### src/rtl/alu_op_scheduler.sv
// rtl/alu_op_scheduler.sv - round-robin scheduler feeding two requesters into one fixed-latency ALU
// Holds one operation in flight; illegal opcodes are answered directly without touching the ALU.
module alu_op_scheduler #(
  parameter int WIDTH   = 16,
  parameter int LATENCY = 4
) (
  input  logic             clk,
  input  logic             rst_n,
  input  logic             req0_valid,
  input  logic [3:0]       req0_op,
  input  logic [WIDTH-1:0] req0_a,
  input  logic [WIDTH-1:0] req0_b,
  output logic             req0_ready,
  input  logic             req1_valid,
  input  logic [3:0]       req1_op,
  input  logic [WIDTH-1:0] req1_a,
  input  logic [WIDTH-1:0] req1_b,
  output logic             req1_ready,
  output logic             resp0_valid,
  output logic             resp1_valid,
  output logic [WIDTH-1:0] resp_data,
  output logic             resp_z,
  output logic             resp_err,
  output logic [3:0]       alu_op,
  output logic [WIDTH-1:0] alu_a,
  output logic [WIDTH-1:0] alu_b,
  output logic             alu_en,
  input  logic [WIDTH-1:0] alu_c,
  input  logic             alu_z,
  output logic             busy,
  output logic [15:0]      issue_count
);

  localparam logic [3:0] LAT    = 4'(LATENCY);
  localparam logic [3:0] OP_SUB = 4'b0010;
  localparam logic [3:0] OP_MAX = 4'b1011;

  typedef enum logic [2:0] {
    S_IDLE    = 3'd0,
    S_ISSUE   = 3'd1,
    S_WAIT    = 3'd2,
    S_CAPTURE = 3'd3,
    S_RESPOND = 3'd4
  } state_t;

  state_t           state;
  state_t           state_nxt;
  logic             last_gnt;
  logic             gnt_sel;
  logic             accept;
  logic             sel_legal;
  logic [3:0]       sel_op;
  logic [WIDTH-1:0] sel_a;
  logic [WIDTH-1:0] sel_b;
  logic [3:0]       wait_cnt;
  logic [3:0]       op_q;
  logic [WIDTH-1:0] a_q;
  logic [WIDTH-1:0] b_q;
  logic [WIDTH-1:0] data_q;
  logic             z_q;
  logic             err_q;
  logic [15:0]      issue_cnt;

  // Both pending: favour the requester not granted last; otherwise take whoever is valid.
  always_comb begin
    gnt_sel = 1'b0;
    if (req0_valid && req1_valid) begin
      gnt_sel = ~last_gnt;
    end else if (req1_valid) begin
      gnt_sel = 1'b1;
    end
    sel_op    = gnt_sel ? req1_op : req0_op;
    sel_a     = gnt_sel ? req1_a  : req0_a;
    sel_b     = gnt_sel ? req1_b  : req0_b;
    sel_legal = (sel_op != 4'd0) && (sel_op <= OP_MAX);
    accept    = (state == S_IDLE) && (req0_valid || req1_valid);
  end

  always_ff @(posedge clk or negedge rst_n) begin
    if (!rst_n) begin
      state <= S_IDLE;
    end else begin
      state <= state_nxt;
    end
  end

  always_comb begin
    state_nxt = state;
    case (state)
      S_IDLE: begin
        if (accept) begin
          state_nxt = sel_legal ? S_ISSUE : S_RESPOND;
        end
      end
      S_ISSUE:   state_nxt = S_WAIT;
      S_WAIT: begin
        if (wait_cnt == 4'd1) begin
          state_nxt = S_CAPTURE;
        end
      end
      S_CAPTURE: state_nxt = S_RESPOND;
      S_RESPOND: state_nxt = S_IDLE;
      default:   state_nxt = S_IDLE;
    endcase
  end

  always_comb begin
    req0_ready  = accept && !gnt_sel;
    req1_ready  = accept && gnt_sel;
    alu_en      = (state == S_ISSUE);
    resp0_valid = (state == S_RESPOND) && !last_gnt;
    resp1_valid = (state == S_RESPOND) && last_gnt;
    busy        = (state != S_IDLE);
  end

  // last_gnt doubles as the owner of the in-flight operation until the next accept.
  always_ff @(posedge clk or negedge rst_n) begin
    if (!rst_n) begin
      last_gnt  <= 1'b1;
      op_q      <= '0;
      a_q       <= '0;
      b_q       <= '0;
      wait_cnt  <= '0;
      data_q    <= '0;
      z_q       <= 1'b0;
      err_q     <= 1'b0;
      issue_cnt <= '0;
    end else begin
      case (state)
        S_IDLE: begin
          if (accept) begin
            last_gnt <= gnt_sel;
            op_q     <= sel_op;
            a_q      <= sel_a;
            b_q      <= sel_b;
            if (!sel_legal) begin
              data_q <= '0;
              z_q    <= 1'b0;
              err_q  <= 1'b1;
            end
          end
        end
        S_ISSUE: begin
          wait_cnt  <= LAT;
          issue_cnt <= issue_cnt + 16'd1;
        end
        S_WAIT: begin
          wait_cnt <= wait_cnt - 4'd1;
        end
        S_CAPTURE: begin
          data_q <= alu_c;
          z_q    <= (op_q == OP_SUB) && alu_z;
          err_q  <= 1'b0;
        end
        default: begin
        end
      endcase
    end
  end

  assign alu_op      = op_q;
  assign alu_a       = a_q;
  assign alu_b       = b_q;
  assign resp_data   = data_q;
  assign resp_z      = z_q;
  assign resp_err    = err_q;
  assign issue_count = issue_cnt;

endmodule
### config.mk
export PLATFORM = asap7
export DESIGN_NAME = alu_op_scheduler
export DESIGN_NICKNAME = d
export VERILOG_FILES = /design/src/rtl/alu_op_scheduler.sv
export SDC_FILE = /design/constraint.sdc
export NUM_CORES = 1
export LEC_CHECK = 0
export ABC_AREA = 1
export BUFFER_PORTS_ARGS = -buffer_cell BUFx2_ASAP7_75t_R
export CAP_MARGIN = 20
export CELL_PAD_IN_SITES_DETAIL_PLACEMENT = 2
export CELL_PAD_IN_SITES_GLOBAL_PLACEMENT = 2
export CORE_MARGIN = 1
export CORE_UTILIZATION = 34
export CORNER = WC
export DETAILED_ROUTE_END_ITERATION = 16
export PLACE_DENSITY = 0.89
export SYNTH_ARGS = -nofsm -noshare
export SYNTH_HDL_FRONTEND = slang
export SYNTH_SLANG_ARGS = --single-unit
export TNS_END_PERCENT = 20
### constraint.sdc
# times in ps, capacitances in fF
create_clock -name clk -period 740 [get_ports clk]
set_input_delay 74 -clock clk [delete_from_list [all_inputs] [get_ports clk]]
set_output_delay 74 -clock clk [all_outputs]
set_load 0.5 [all_outputs]
---- Word level (Yosys, flattened, before mapping) ----
Index checks and enable logic that the tools add are counted.
W data, S select, Z words.
storage, ports and cells
  ROM bits ................................ 0
  RAM bits ................................ 0
  input bits .............................. 93
  logic and storage cells ................. 61
  memories kept ........................... 0
  output and inout bits ................... 76
  flip-flop bits (word level) ............. 78
  bits in latches ......................... 0
cells by class
  $mul .................................... 0
  bitwise gates (word level) .............. 1
  $lt $le $gt $ge ......................... 1
  shift-type cells ........................ 0
  reductions and logical operators ........ 19
  multiplexer cells ....................... 19
  add/sub/neg operators ................... 2
  equal/unequal tests ..................... 9
  div/mod/pow operators ................... 0
operator list
  cell                     count
  $mux W16                 4
  $pmux W16 S2             1
  $add A16 B1 Y16 const B  1
  $pmux W3 S4              1
  $mux W3                  3
  $logic_and A1 B1 Y1      8
  $pmux W4 S2              1
  $eq A3 B2 Y1 const B     2
  $mux W1                  6
  $ne A2 B2 Y1 const B     3
  $eq A4 B1 Y1 const B     1
  $eq A4 B2 Y1 const B     1
  $le A4 B4 Y1 const B     1
  $mux W4                  1
  $pmux W1 S2              2
  $reduce_and A2 Y1        2
  $reduce_bool A2 Y1       2
  $reduce_bool A4 Y1       1
  $sub A4 B1 Y4 const B    1
  $eq A3 B1 Y1 const B     1
  $eq A3 B3 Y1 const B     1
  $logic_not A3 Y1         1
  $reduce_and A3 Y1        1
  $reduce_bool A3 Y1       1
  other kinds (3)          4

---- Depth between registers and ports, before layout ----
Gate-level depths: netlist of run 1.
  depth in word-level cells ............... 8
  mapped depth ............................ 9

---- Worst setup path before layout of run 1 ----
No wires, ideal clock.
  path type ............................... register -> register
  start point ............................. reg last_gnt
  end point ............................... reg state[2]
  cell stages (with the launch flop) ...... 8
  period minus slack after synthesis ...... 441.1 ps
  setup slack ............................. 298.9 ps
  library setup time ...................... 36.6 ps
  buffers on the path ..................... 2
  arrival time ............................ 404.5 ps
  required time ........................... 703.4 ps
  cell sequence ........................... DFFASRHQNx1 > OAI21x1 > BUFx6f > OAI21x1 > NOR2x2 > AOI21x1 > OAI21x1 > BUFx12f
between the ends
  cells in the longest elaborated chain, start to end .. 8
  elaborated cells on any way between the ends .. 9
  those cells by class .................... order compare: 1; mux: 5; bitwise: 1; reduce/logical: 2
RTL lines
  element                                             line  text
  start, declared                                     48    logic last_gnt;
  start signal, assigned                              132   last_gnt <= gnt_sel;
  $not A1 Y1 (*)                                      68    gnt_sel = ~last_gnt;
  $mux W1 (*)                                         67    if (req0_valid && req1_valid) begin
  $mux W4 (*)                                         72    sel_op = gnt_sel ? req1_op : req0_op;
  $le A4 B4 Y1 or $reduce_bool A4 Y1 (tied branches)  75    sel_legal = (sel_op != 4'd0) && (sel_op <= OP_MAX);
  $logic_and A1 B1 Y1 (*)                             75
  $mux W3 (*)                                         92    state_nxt = sel_legal ? S_ISSUE : S_RESPOND;
  $mux W3 (*)                                         91    if (accept) begin
  $pmux W3 S4 (*)                                     89    case (state)
  end signal, assigned                                83    state <= state_nxt;
  end, declared                                       46    state_t state;
Mark *: on every way between the ends. The rest lies on a longest branch, timed or not. The select of a mux whose other input is x is not followed.
A chain may end at the register's enable or synchronous reset.

---- Worst setup path after layout of run 1 ----
  start point ............................. reg state[0]
  end point ............................... out req0_ready
between the ends
  cells in the longest elaborated chain, start to end .. 3
RTL lines
  element              line  text
  $logic_not A3 Y1     76    accept = (state == S_IDLE) && (req0_valid || req1_valid);
  $logic_and A1 B1 Y1  76
  $logic_and A1 B1 Y1  108   req0_ready = accept && !gnt_sel;
  end, declared        13    output logic req0_ready,
No other way between the ends.

==> out/metrics.yaml, run 1 <==
timing:
  hold_ws_ps: 3.39
  drv_slew: 0
  fin_ws_ps: 81.5
  max_slew_margin: 0.300
  fin_setup_tns_ps: 0
  fin_crit_sh: 0.890
  fin_skew_ps: 5.99
  timing.fmax_mhz: 1520
  hold_viol: 0
  setup_viol: 0
  worst_pin_slew_ps: 224
  rsz0062_at_grt: "no"
  fin_crit_ps: 659
drt:
  via_per_inst: 5.98
  drt_iter0_markers: 94
  detail-route-antenna-nets: 0
  wire_per_inst_um: 2.07
  drt-total-wl_mm: 1.55
  drc: 0
  first_pass_iters: 2
  vias: 4485
critical_path:
  crit_path_end_kind: "output port"
  worst-path-max-fanout: 31
  reg2reg_slack_ps: 152
  required_ps: 666
  critical_path_class: "reg -> out"
  cp-start-kind: "flip-flop"
  worstPathArrival_ps: 585
synth:
  avgSynthCellArea_sq_um: 0.146
  synth.top_cell.area_share: 0.518
  synth.area.top_cells: "DFFASRHQNx1 52%, AO22x1 7.1%, AO21x1 7.0%, INVx1 6.9%, OAI21x1 4.9%"
  yosysTopAreaCell: "DFFASRHQNx1"
  synthCells: 391
  syn_area_sq_um: 57.1
  synth_flop_cell: "DFFASRHQNx1"
  yosysWarnings: 1
  ys_seq_area_frac: 0.518
  ys_ff_latch: 78
  synth.distinct_cells: 28
  yosysMostFrequentCell: "INVx1"
  yosys-top-cells-count: "90 x INVx1, 78 x DFFASRHQNx1, 46 x AO21x1"
  async_flop_share: 1.00
layout:
  layout-drive-gt1-share: 0.346
  num_antenna_cells: 0
  final_util: 0.472
  nets: 744
  area_growth_syn_to_layout_pct: 35.5
pwr:
  power_density_nw_per_um2: 6060
  power_leakage_uw: 0.705
  max-vdd-ir-drop_uv: 1350
global_route:
  overflow: 0
  gr-usage-all-layers: 0.0833
  grt_pass1_wl_mm: 2.39
  grt_pass1_vias: 4678
  grt_max_degree: 46
clock_network:
  htree_levels: 3
  clk_latency_ps: 92
  cts_buffers: 9
  cts_tree: "built"
  clk_transition_reported_paths_ps: 37
  clockBufferDepth: 2
  cts_resized: 0
  root_buffer: "BUFx4"
  cts_num_sinks: 78
status:
  outcome: "finished clean"
floorplan:
  core_area_sq_um: 164
  num_rows: 47
  dieHeight_um: 15.0
  die_w_um: 15.0
  top_level_ports: 169
  initial_core_util: 0.349
  dieArea_sq_um: 224
min_path:
  min_path_type: "in -> async"
placement:
  hpwlAfterDp_mm: 1.18
  gp_congestion: 0.570
  dpl_worst_slack_ps: 150
  io_buffers: 168
job:
  cap_violations: 0
==> through the flow <==
step                      area, sq um  instances  total power [uW]
after floorplan                  60.5        468               332
final                            77.3        750               469
after detailed placement         74.5        720               404
after CTS                        76.3        736               471
after global placement           74.5        720               398
after global routing             77.3        750               491
==> layer usage <==
metal | global-route usage | wire length (um)
M7 | 0 | 0
M6 | 0 | 0
M5 | 0.0500 | 131
M4 | 0.0278 | 108
M3 | 0.168 | 762
M2 | 0.164 | 547
==> registers in the layout, indices dropped and copies added (netlist names) <==
register     cells
wait_cnt         4
last_gnt         1
alu_a           16
issue_count     16
alu_b           16
resp_err         1
alu_op           4
state            3
resp_data       16
resp_z           1
==> layout by cell type (no fill, tap or decap) <==
master / instances
AND2x2: 5
AND3x1: 4
AND4x1: 3
AND5x1: 1
AO21x1: 46
AO22x1: 31
AOI21x1: 4
AOI22x1: 1
BUFx10: 3
BUFx2: 184
BUFx3: 2
BUFx4: 9
DFFASRHQNx1: 78
INVx1: 90
INVx2: 2
INVx3: 4
INVx4: 1
NAND2x1: 30
NAND3x1: 6
NOR2x1: 23
NOR2x2: 1
NOR3x1: 5
OA21x2: 4
OAI21x1: 24
OAI22x1: 2
OR2x4: 2
OR3x1: 2
OR4x1: 1
TIEHIx1: 78
XOR2x2: 10
==> timing repair <==
| action | 4_1_cts | 5_1_grt |
|---|---|---|
| setup buffers | 0 | 0 |
| hold buffers | 0 | 14 |
| endpoints found under the hold margin | 0 | 14 |
==> power breakdown <==
group / total, uW / switching (uW) / internal (uW)
Combinational: 222 / 110 / 112
Sequential: 180 / 27.7 / 153
Clock: 66.7 / 34.4 / 32.2
==> critical path, stage by stage (launching register included) <==
cell and delay [ps]:
DFFASRHQNx1 113, INVx1 42, NOR2x1 38, INVx2 23, NOR2x1 94, AND2x2 119, BUFx2 56
==> final timing paths <==
path | from | to | depth (start not counted)
max | state[0] | req0_ready | 6
max in group asynchronous | rst_n | issue_count[9] | 2
min in group clk | req1_b[13] | alu_b[13] | 2
max reg2reg | state[1] | resp_data[7] | 8
min | rst_n | alu_b[13] | 1
min reg2reg | resp_data[0] | resp_data[0] | 1
==> kinds of logic after synthesis <==
logic type | after synthesis | share of synthesized area
simple gates | 83 | 0.145
buf+inv | 107 | 0.0947
compound gates | 112 | 0.214
flops | 78 | 0.518
other cells | 1 | 0.000766
xor+xnor | 10 | 0.0281
==> final cells by class <==
| cell class | count | area [sq um] |
|---|---|---|
| flip-flops and latches | 78 | 29.6 |
| tie cells | 78 | 3.41 |
| multi-input cells | 205 | 22.1 |
| clock inverters | 4 | 0.306 |
| inverters | 93 | 4.13 |
| well taps | 94 | 2.74 |
| repair buffers | 186 | 13.6 |
| fillers | 1143 | 86.4 |
| clock buffers | 12 | 1.53 |
No activity file was read; power rests on OpenSTA's default activity.
==> run 2, diff against run 1 <==
- GPL_TIMING_DRIVEN: unset -> 0
- MAX_ROUTING_LAYER: unset -> M5
==> run 2 against run 1 <==
Compared with the run above: register-to-register slack improved by 96 ps; combinational power grew 4%; total power grew 0.32%; clock-buffer cell count did not move; first-iteration DRC count down 20%; clock power is 9.1% lower; global-route usage is 2.8 points higher.
==> out/metrics.yaml, run 2 (synthesis gave the netlist of run 1 again) <==
critical_path:
  worst-path-max-fanout: 10
  critical_path_class: "reg -> out"
  cp-start-kind: "flip-flop"
  worstPathArrival_ps: 499
  path_delay_family: "simple AND/OR/NAND/NOR gates"
  max_stage_delay_ps: 127
  path_cells: "NAND2x1 -> NOR2x1 -> INVx2 -> NOR2x1 -> AND2x2 -> BUFx2 -> BUFx2"
  crit_path_end_kind: "output port"
  path_buf_inv: 3
  required_ps: 666
  cp_slowest_cell: "DFFASRHQNx1"
clock_network:
  clk_latency_ps: 92
  clk_transition_reported_paths_ps: 36
  cts_setup_buffers: 0
  cts_buffers: 9
  cts_tree: "built"
  htree_levels: 3
  cts_num_sinks: 78
  clockBufferDepth: 2
  root_buffer: "BUFx4"
drt:
  vias: 4505
  drt_iter0_markers: 75
  drt-total-wl_mm: 1.55
  drc: 0
  via_per_inst: 5.95
  detail-route-antenna-nets: 0
  first_pass_iters: 2
  wire_per_inst_um: 2.04
floorplan:
  dieArea_sq_um: 224
  core_area_sq_um: 164
  die_w_um: 15.0
  top_level_ports: 169
  dieHeight_um: 15.0
  initial_core_util: 0.349
  num_rows: 47
global_route:
  grt_pass1_wl_mm: 2.45
  gr-usage-all-layers: 0.111
  grt_pass1_vias: 4875
  grt_max_degree: 31
  overflow: 0
timing:
  rsz0062_at_grt: "no"
  fin_setup_tns_ps: 0
  max_slew_margin: 0.457
  fin_crit_sh: 0.775
  timing.fmax_mhz: 1740
  fin_ws_ps: 167
  fin_crit_ps: 573
  hold_viol: 0
  setup_viol: 0
  fin_skew_ps: 6.12
  worst_pin_slew_ps: 174
  drv_slew: 0
layout:
  multi_input_area_sq_um: 22.1
  area_growth_syn_to_layout_pct: 37.4
  layout_common_cells: "190 x BUFx2, 90 x INVx1, 78 x DFFASRHQNx1, 78 x TIEHIx1, 46 x AO21x1"
  n_fill_cell: 1097
  nets: 752
  final_util: 0.479
  num_antenna_cells: 0
  layout-drive-gt1-share: 0.353
  design_area_sq_um: 78.4
  regArea_sq_um: 29.6
  final_common_cell: "BUFx2"
status:
  outcome: "finished clean"
placement:
  dpl_worst_slack_ps: 247
  gp_congestion: 0.601
  hpwlAfterDp_mm: 1.26
  io_buffers: 168
  placed_cell_area_sq_um: 76.1
pwr:
  power_leakage_uw: 0.733
  max-vdd-ir-drop_uv: 1490
  power_density_nw_per_um2: 6000
min_path:
  min_path_type: "in -> reg"
job:
  cap_violations: 0
[run 2: cell types whose count changed in the layout (fill, tap and decap cells not counted), sizes merged]
cell and delta:
INV -1, BUF +8
[run 2: power by group]
group	leakage (uW)	switching [uW]	internal [uW]	total, uW
clock	0.0265	33.2	27.4	60.6
combinational	0.534	111	118	230
sequential	0.172	27.0	153	180
[run 2: metal layers]
metal | wire [um] | vias to the layer above | global-route usage
M7 | 0 | - | -
M2 | 544 | 2446 | 0.166
M1 | - | 1699 | -
M3 | 767 | 238 | 0.176
M4 | 98 | 122 | 0.0250
M5 | 137 | 0 | 0.0531
M6 | 0 | 0 | -
[run 2: repair_timing]
action	CTS	global route
resized for setup	0	0
endpoints found under the hold margin	23	9
hold buffers	1	9
[run 2: cell type report]
type / instances / area share
tap: 94 / 0.0349
clock inverter: 3 / 0.00279
sequential: 78 / 0.377
clock buffer: 12 / 0.0175
buffer: 14 / 0.0164
tie: 78 / 0.0435
inverter: 93 / 0.0526
multi-input combinational: 205 / 0.281
timing repair buffer: 180 / 0.174
[run 2: through the flow]
step	instances	hold WS (ps)	total power (uW)
after global routing	757	0.0635	494
after detailed placement	732	82.6	414
final	757	8.17	470
after floorplan	468	31.2	332
after global placement	730	81.5	406
after CTS	748	3.62	475
[run 2: worst paths after layout]
check                           endpoint  cells past startpoint  slack [ps]    startpoint
max                           req0_ready                      7         167      state[1]
min                             alu_a[0]                      2           8     req1_a[0]
min reg2reg                 resp_data[2]                      1          81  resp_data[2]
max in group asynchronous  resp_data[15]                      4         580         rst_n
min in group asynchronous      alu_b[13]                      2          14         rst_n
max reg2reg                     state[2]                      7         248      last_gnt
[run 2: worst register-to-register path: cells and delay by family, from the launching register on]
kind / cells / stage delay [ps]
AOI/OAI and AO/OA: 4 / 210
and+or+nand+nor: 1 / 22
DFF: 1 / 111
buffers and inverters: 2 / 119
==> run 3, diff against run 2 <==
- ABC_AREA: 1 -> 0
- CORE_UTILIZATION: 34 -> 30
- PLACE_DENSITY: 0.89 -> 0.81
- clock period: 740 -> 488 ps (I/O delays scaled with it)
==> run 3 against run 2 <==
Compared with the run above: worst setup slack worse by 140 ps; final cell count rose by 9.9%; area after synthesis grew 7.7%; critical path type is now reg -> reg; critical endpoint is now alu_a[14]; largest power group unchanged.
==> out/metrics.yaml, run 3 <==
floorplan:
  dieHeight_um: 16.3
  num_rows: 52
  core_area_sq_um: 200
  initial_core_util: 0.307
  top_level_ports: 169
  dieArea_sq_um: 266
  die_w_um: 16.3
min_path:
  hold_depth: 3
  min_path_type: "in -> reg"
  min_to: "resp_data[0]"
  min_from: "alu_c[0]"
clock_network:
  clk_latency_ps: 94
  root_buffer: "BUFx4"
  cts_num_sinks: 78
  cts_tree: "built"
  clk_transition_reported_paths_ps: 40
  clockBufferDepth: 2
  htree_levels: 3
  cts_buffers: 9
critical_path:
  worst-path-max-fanout: 9
  critical_path_class: "reg -> reg"
  crit_path_end_kind: "flip-flop"
  r2r_cells: 8
  r2r-start: "state[0]"
  path_cells: "BUFx4f -> AND3x2 -> OAI21x1 -> NOR2x2 -> BUFx3 -> BUFx2 -> AO222x2 -> BUFx2"
  path_common_cell: "BUFx2"
  reg2reg_slack_ps: 30
  crit_start: "state[0]"
  cp.depth: 8
  cp-start-kind: "flip-flop"
  max_stage_delay_ps: 91
  cp_slowest_cell: "DFFASRHQNx1"
  path_buf_inv: 4
  worstPathArrival_ps: 523
  r2r-end: "alu_a[14]"
  path_delay_family: "buffers and inverters"
  required_ps: 553
drt:
  first_pass_iters: 3
  dr_wl_m4_um: 150
  drt_iter0_markers: 113
  wirelength_m2_um: 713
  drc: 0
  detail-route-antenna-nets: 0
  via_per_inst: 6.60
  drt-total-wl_mm: 1.99
  route.m3.wl_um: 990
  vias: 5488
  top_layer: "M5"
  wire_per_inst_um: 2.39
global_route:
  grt_pass1_wl_mm: 3.00
  grt_max_degree: 39
  grt_pass1_vias: 5580
  overflow: 0
  gr-usage-all-layers: 0.116
layout:
  design_area_sq_um: 88.1
  num_antenna_cells: 0
  final_common_cell: "BUFx2"
  final_cells: 832
  final_util: 0.440
  layout-drive-gt1-share: 0.537
  layout_common_cells: "270 x BUFx2, 82 x INVx1, 78 x DFFASRHQNx1, 78 x TIEHIx1, 32 x AO222x2"
  area_growth_syn_to_layout_pct: 43.3
  n_fill_cell: 1301
  nets: 816
pwr:
  netSwitchingPower_uw: 293
  max-vdd-ir-drop_uv: 2170
  swShare: 0.354
  total_power_uw: 829
  clock_power_share: 0.114
  seq_power_share: 0.310
  power_density_nw_per_um2: 9400
  internal_power_uw: 535
  power_leakage_uw: 0.837
  comb_power_share: 0.576
timing:
  fin_crit_sh: 0.938
  hold_viol: 0
  drv_slew: 0
  setup_viol: 0
  fin_crit_ps: 458
  max_slew_margin: 0.660
  fin_skew_ps: 6.49
  worst_pin_slew_ps: 109
  timing.fmax_mhz: 2180
  rsz0062_at_grt: "no"
synth:
  synth_compound_area_frac: 0.301
  synth_comb_area_leader: "compound AO/OA/AOI/OAI gates"
  synth.top_cell.area_share: 0.481
  synth.area.top_cells: "DFFASRHQNx1 48%, AO222x2 9.1%, OA31x2 6.0%, INVx1 5.8%, OA211x2 4.4%"
  synth_flop_cell: "DFFASRHQNx1"
  async_flop_share: 1.00
  synthAdderAreaFrac: 0
  yosysWarnings: 1
  yosysMostFrequentCell: "INVx1"
  synth-simple-area-share: 0.0820
  synth.distinct_cells: 32
  syn_area_sq_um: 61.5
  ys_seq_area_frac: 0.481
  yosys-top-cells-count: "82 x INVx1, 78 x DFFASRHQNx1, 32 x AO222x2"
  avgSynthCellArea_sq_um: 0.158
  synthCells: 389
  yosysTopAreaCell: "DFFASRHQNx1"
  synthXorXnorAreaFrac: 0.0377
  ys_ff_latch: 78
placement:
  post-place-cells: 740
  hpwlAfterDp_mm: 1.43
  placed_cell_area_sq_um: 80.8
  io_buffers: 168
  gp_congestion: 0.576
job:
  cap_violations: 0
status:
  outcome: "finished clean"
-- run 3: cell type report --
type / instances / area [sq um] / share of cell area
sequential: 78 / 29.6 / 0.335
multi-input combinational: 197 / 26.0 / 0.295
timing repair buffer: 247 / 18.5 / 0.210
inverter: 82 / 3.59 / 0.0407
tie: 78 / 3.41 / 0.0387
tap: 104 / 3.03 / 0.0344
buffer: 30 / 2.32 / 0.0263
clock buffer: 10 / 1.12 / 0.0127
clock inverter: 6 / 0.539 / 0.00612
-- run 3: worst min-delay path: stages --
cell	delay (ps)
BUFx2	23
AO22x1	31
AO21x1	27
-- run 3: power groups by stage --
| stage | logic (uW) | clock network (uW) | registers [uW] |
|---|---|---|---|
| final | 477 | 94.7 | 257 |
| after global routing | 501 | 102 | 260 |
| after CTS | 472 | 97.4 | 257 |
| after detailed placement | 418 | 0 | 262 |
| after global placement | 408 | 0 | 261 |
| after floorplan | 298 | 0 | 257 |
-- run 3: logic make-up (layout without fill, tap and decap cells) --
group           count (synthesis)  in the layout
simple gates                   52             53
flops                          78             78
compound gates                130            130
buf+inv                       114            375
xor+xnor                       14             14
other cells                     1             78
-- run 3: repair_timing --
action | 4_1_cts | 5_1_grt
setup buffers | 6 | 4
setup endpoints to repair | 2 | 5
cloned | 0 | 1
pin swaps | 1 | 1
hold endpoints to repair | 110 | 3
hold buffers | 66 | 1
gates resized for setup | 1 | 2
-- run 3: how the worst max path moves through the flow --
stage and end:
6_report alu_a[14], 5_1_grt alu_en, 4_1_cts req0_ready, 3_5_place_dp alu_b[4]
3_3_place_gp alu_b[7], 2_1_floorplan issue_count[13]
-- run 3: per-stage QoR --
step | hold slack (ps) | setup WS [ps] | setup TNS, ps
after floorplan | 5.96 | 93.9 | 0
after global placement | 94.9 | 42.0 | 0
after detailed placement | 54.5 | 37.8 | 0
after CTS | 1.10 | -2.06 | -2.06
after global routing | 0.0144 | 7.47 | 0
final | 5.71 | 30.1 | 0
-- run 3: per-layer routing --
metal  global-route usage  up-vias
M4                 0.0252      115
M5                 0.0409        0
M1                      -     1988
M7                      -        -
M6                      -        0
M2                  0.183     3059
M3                  0.186      326
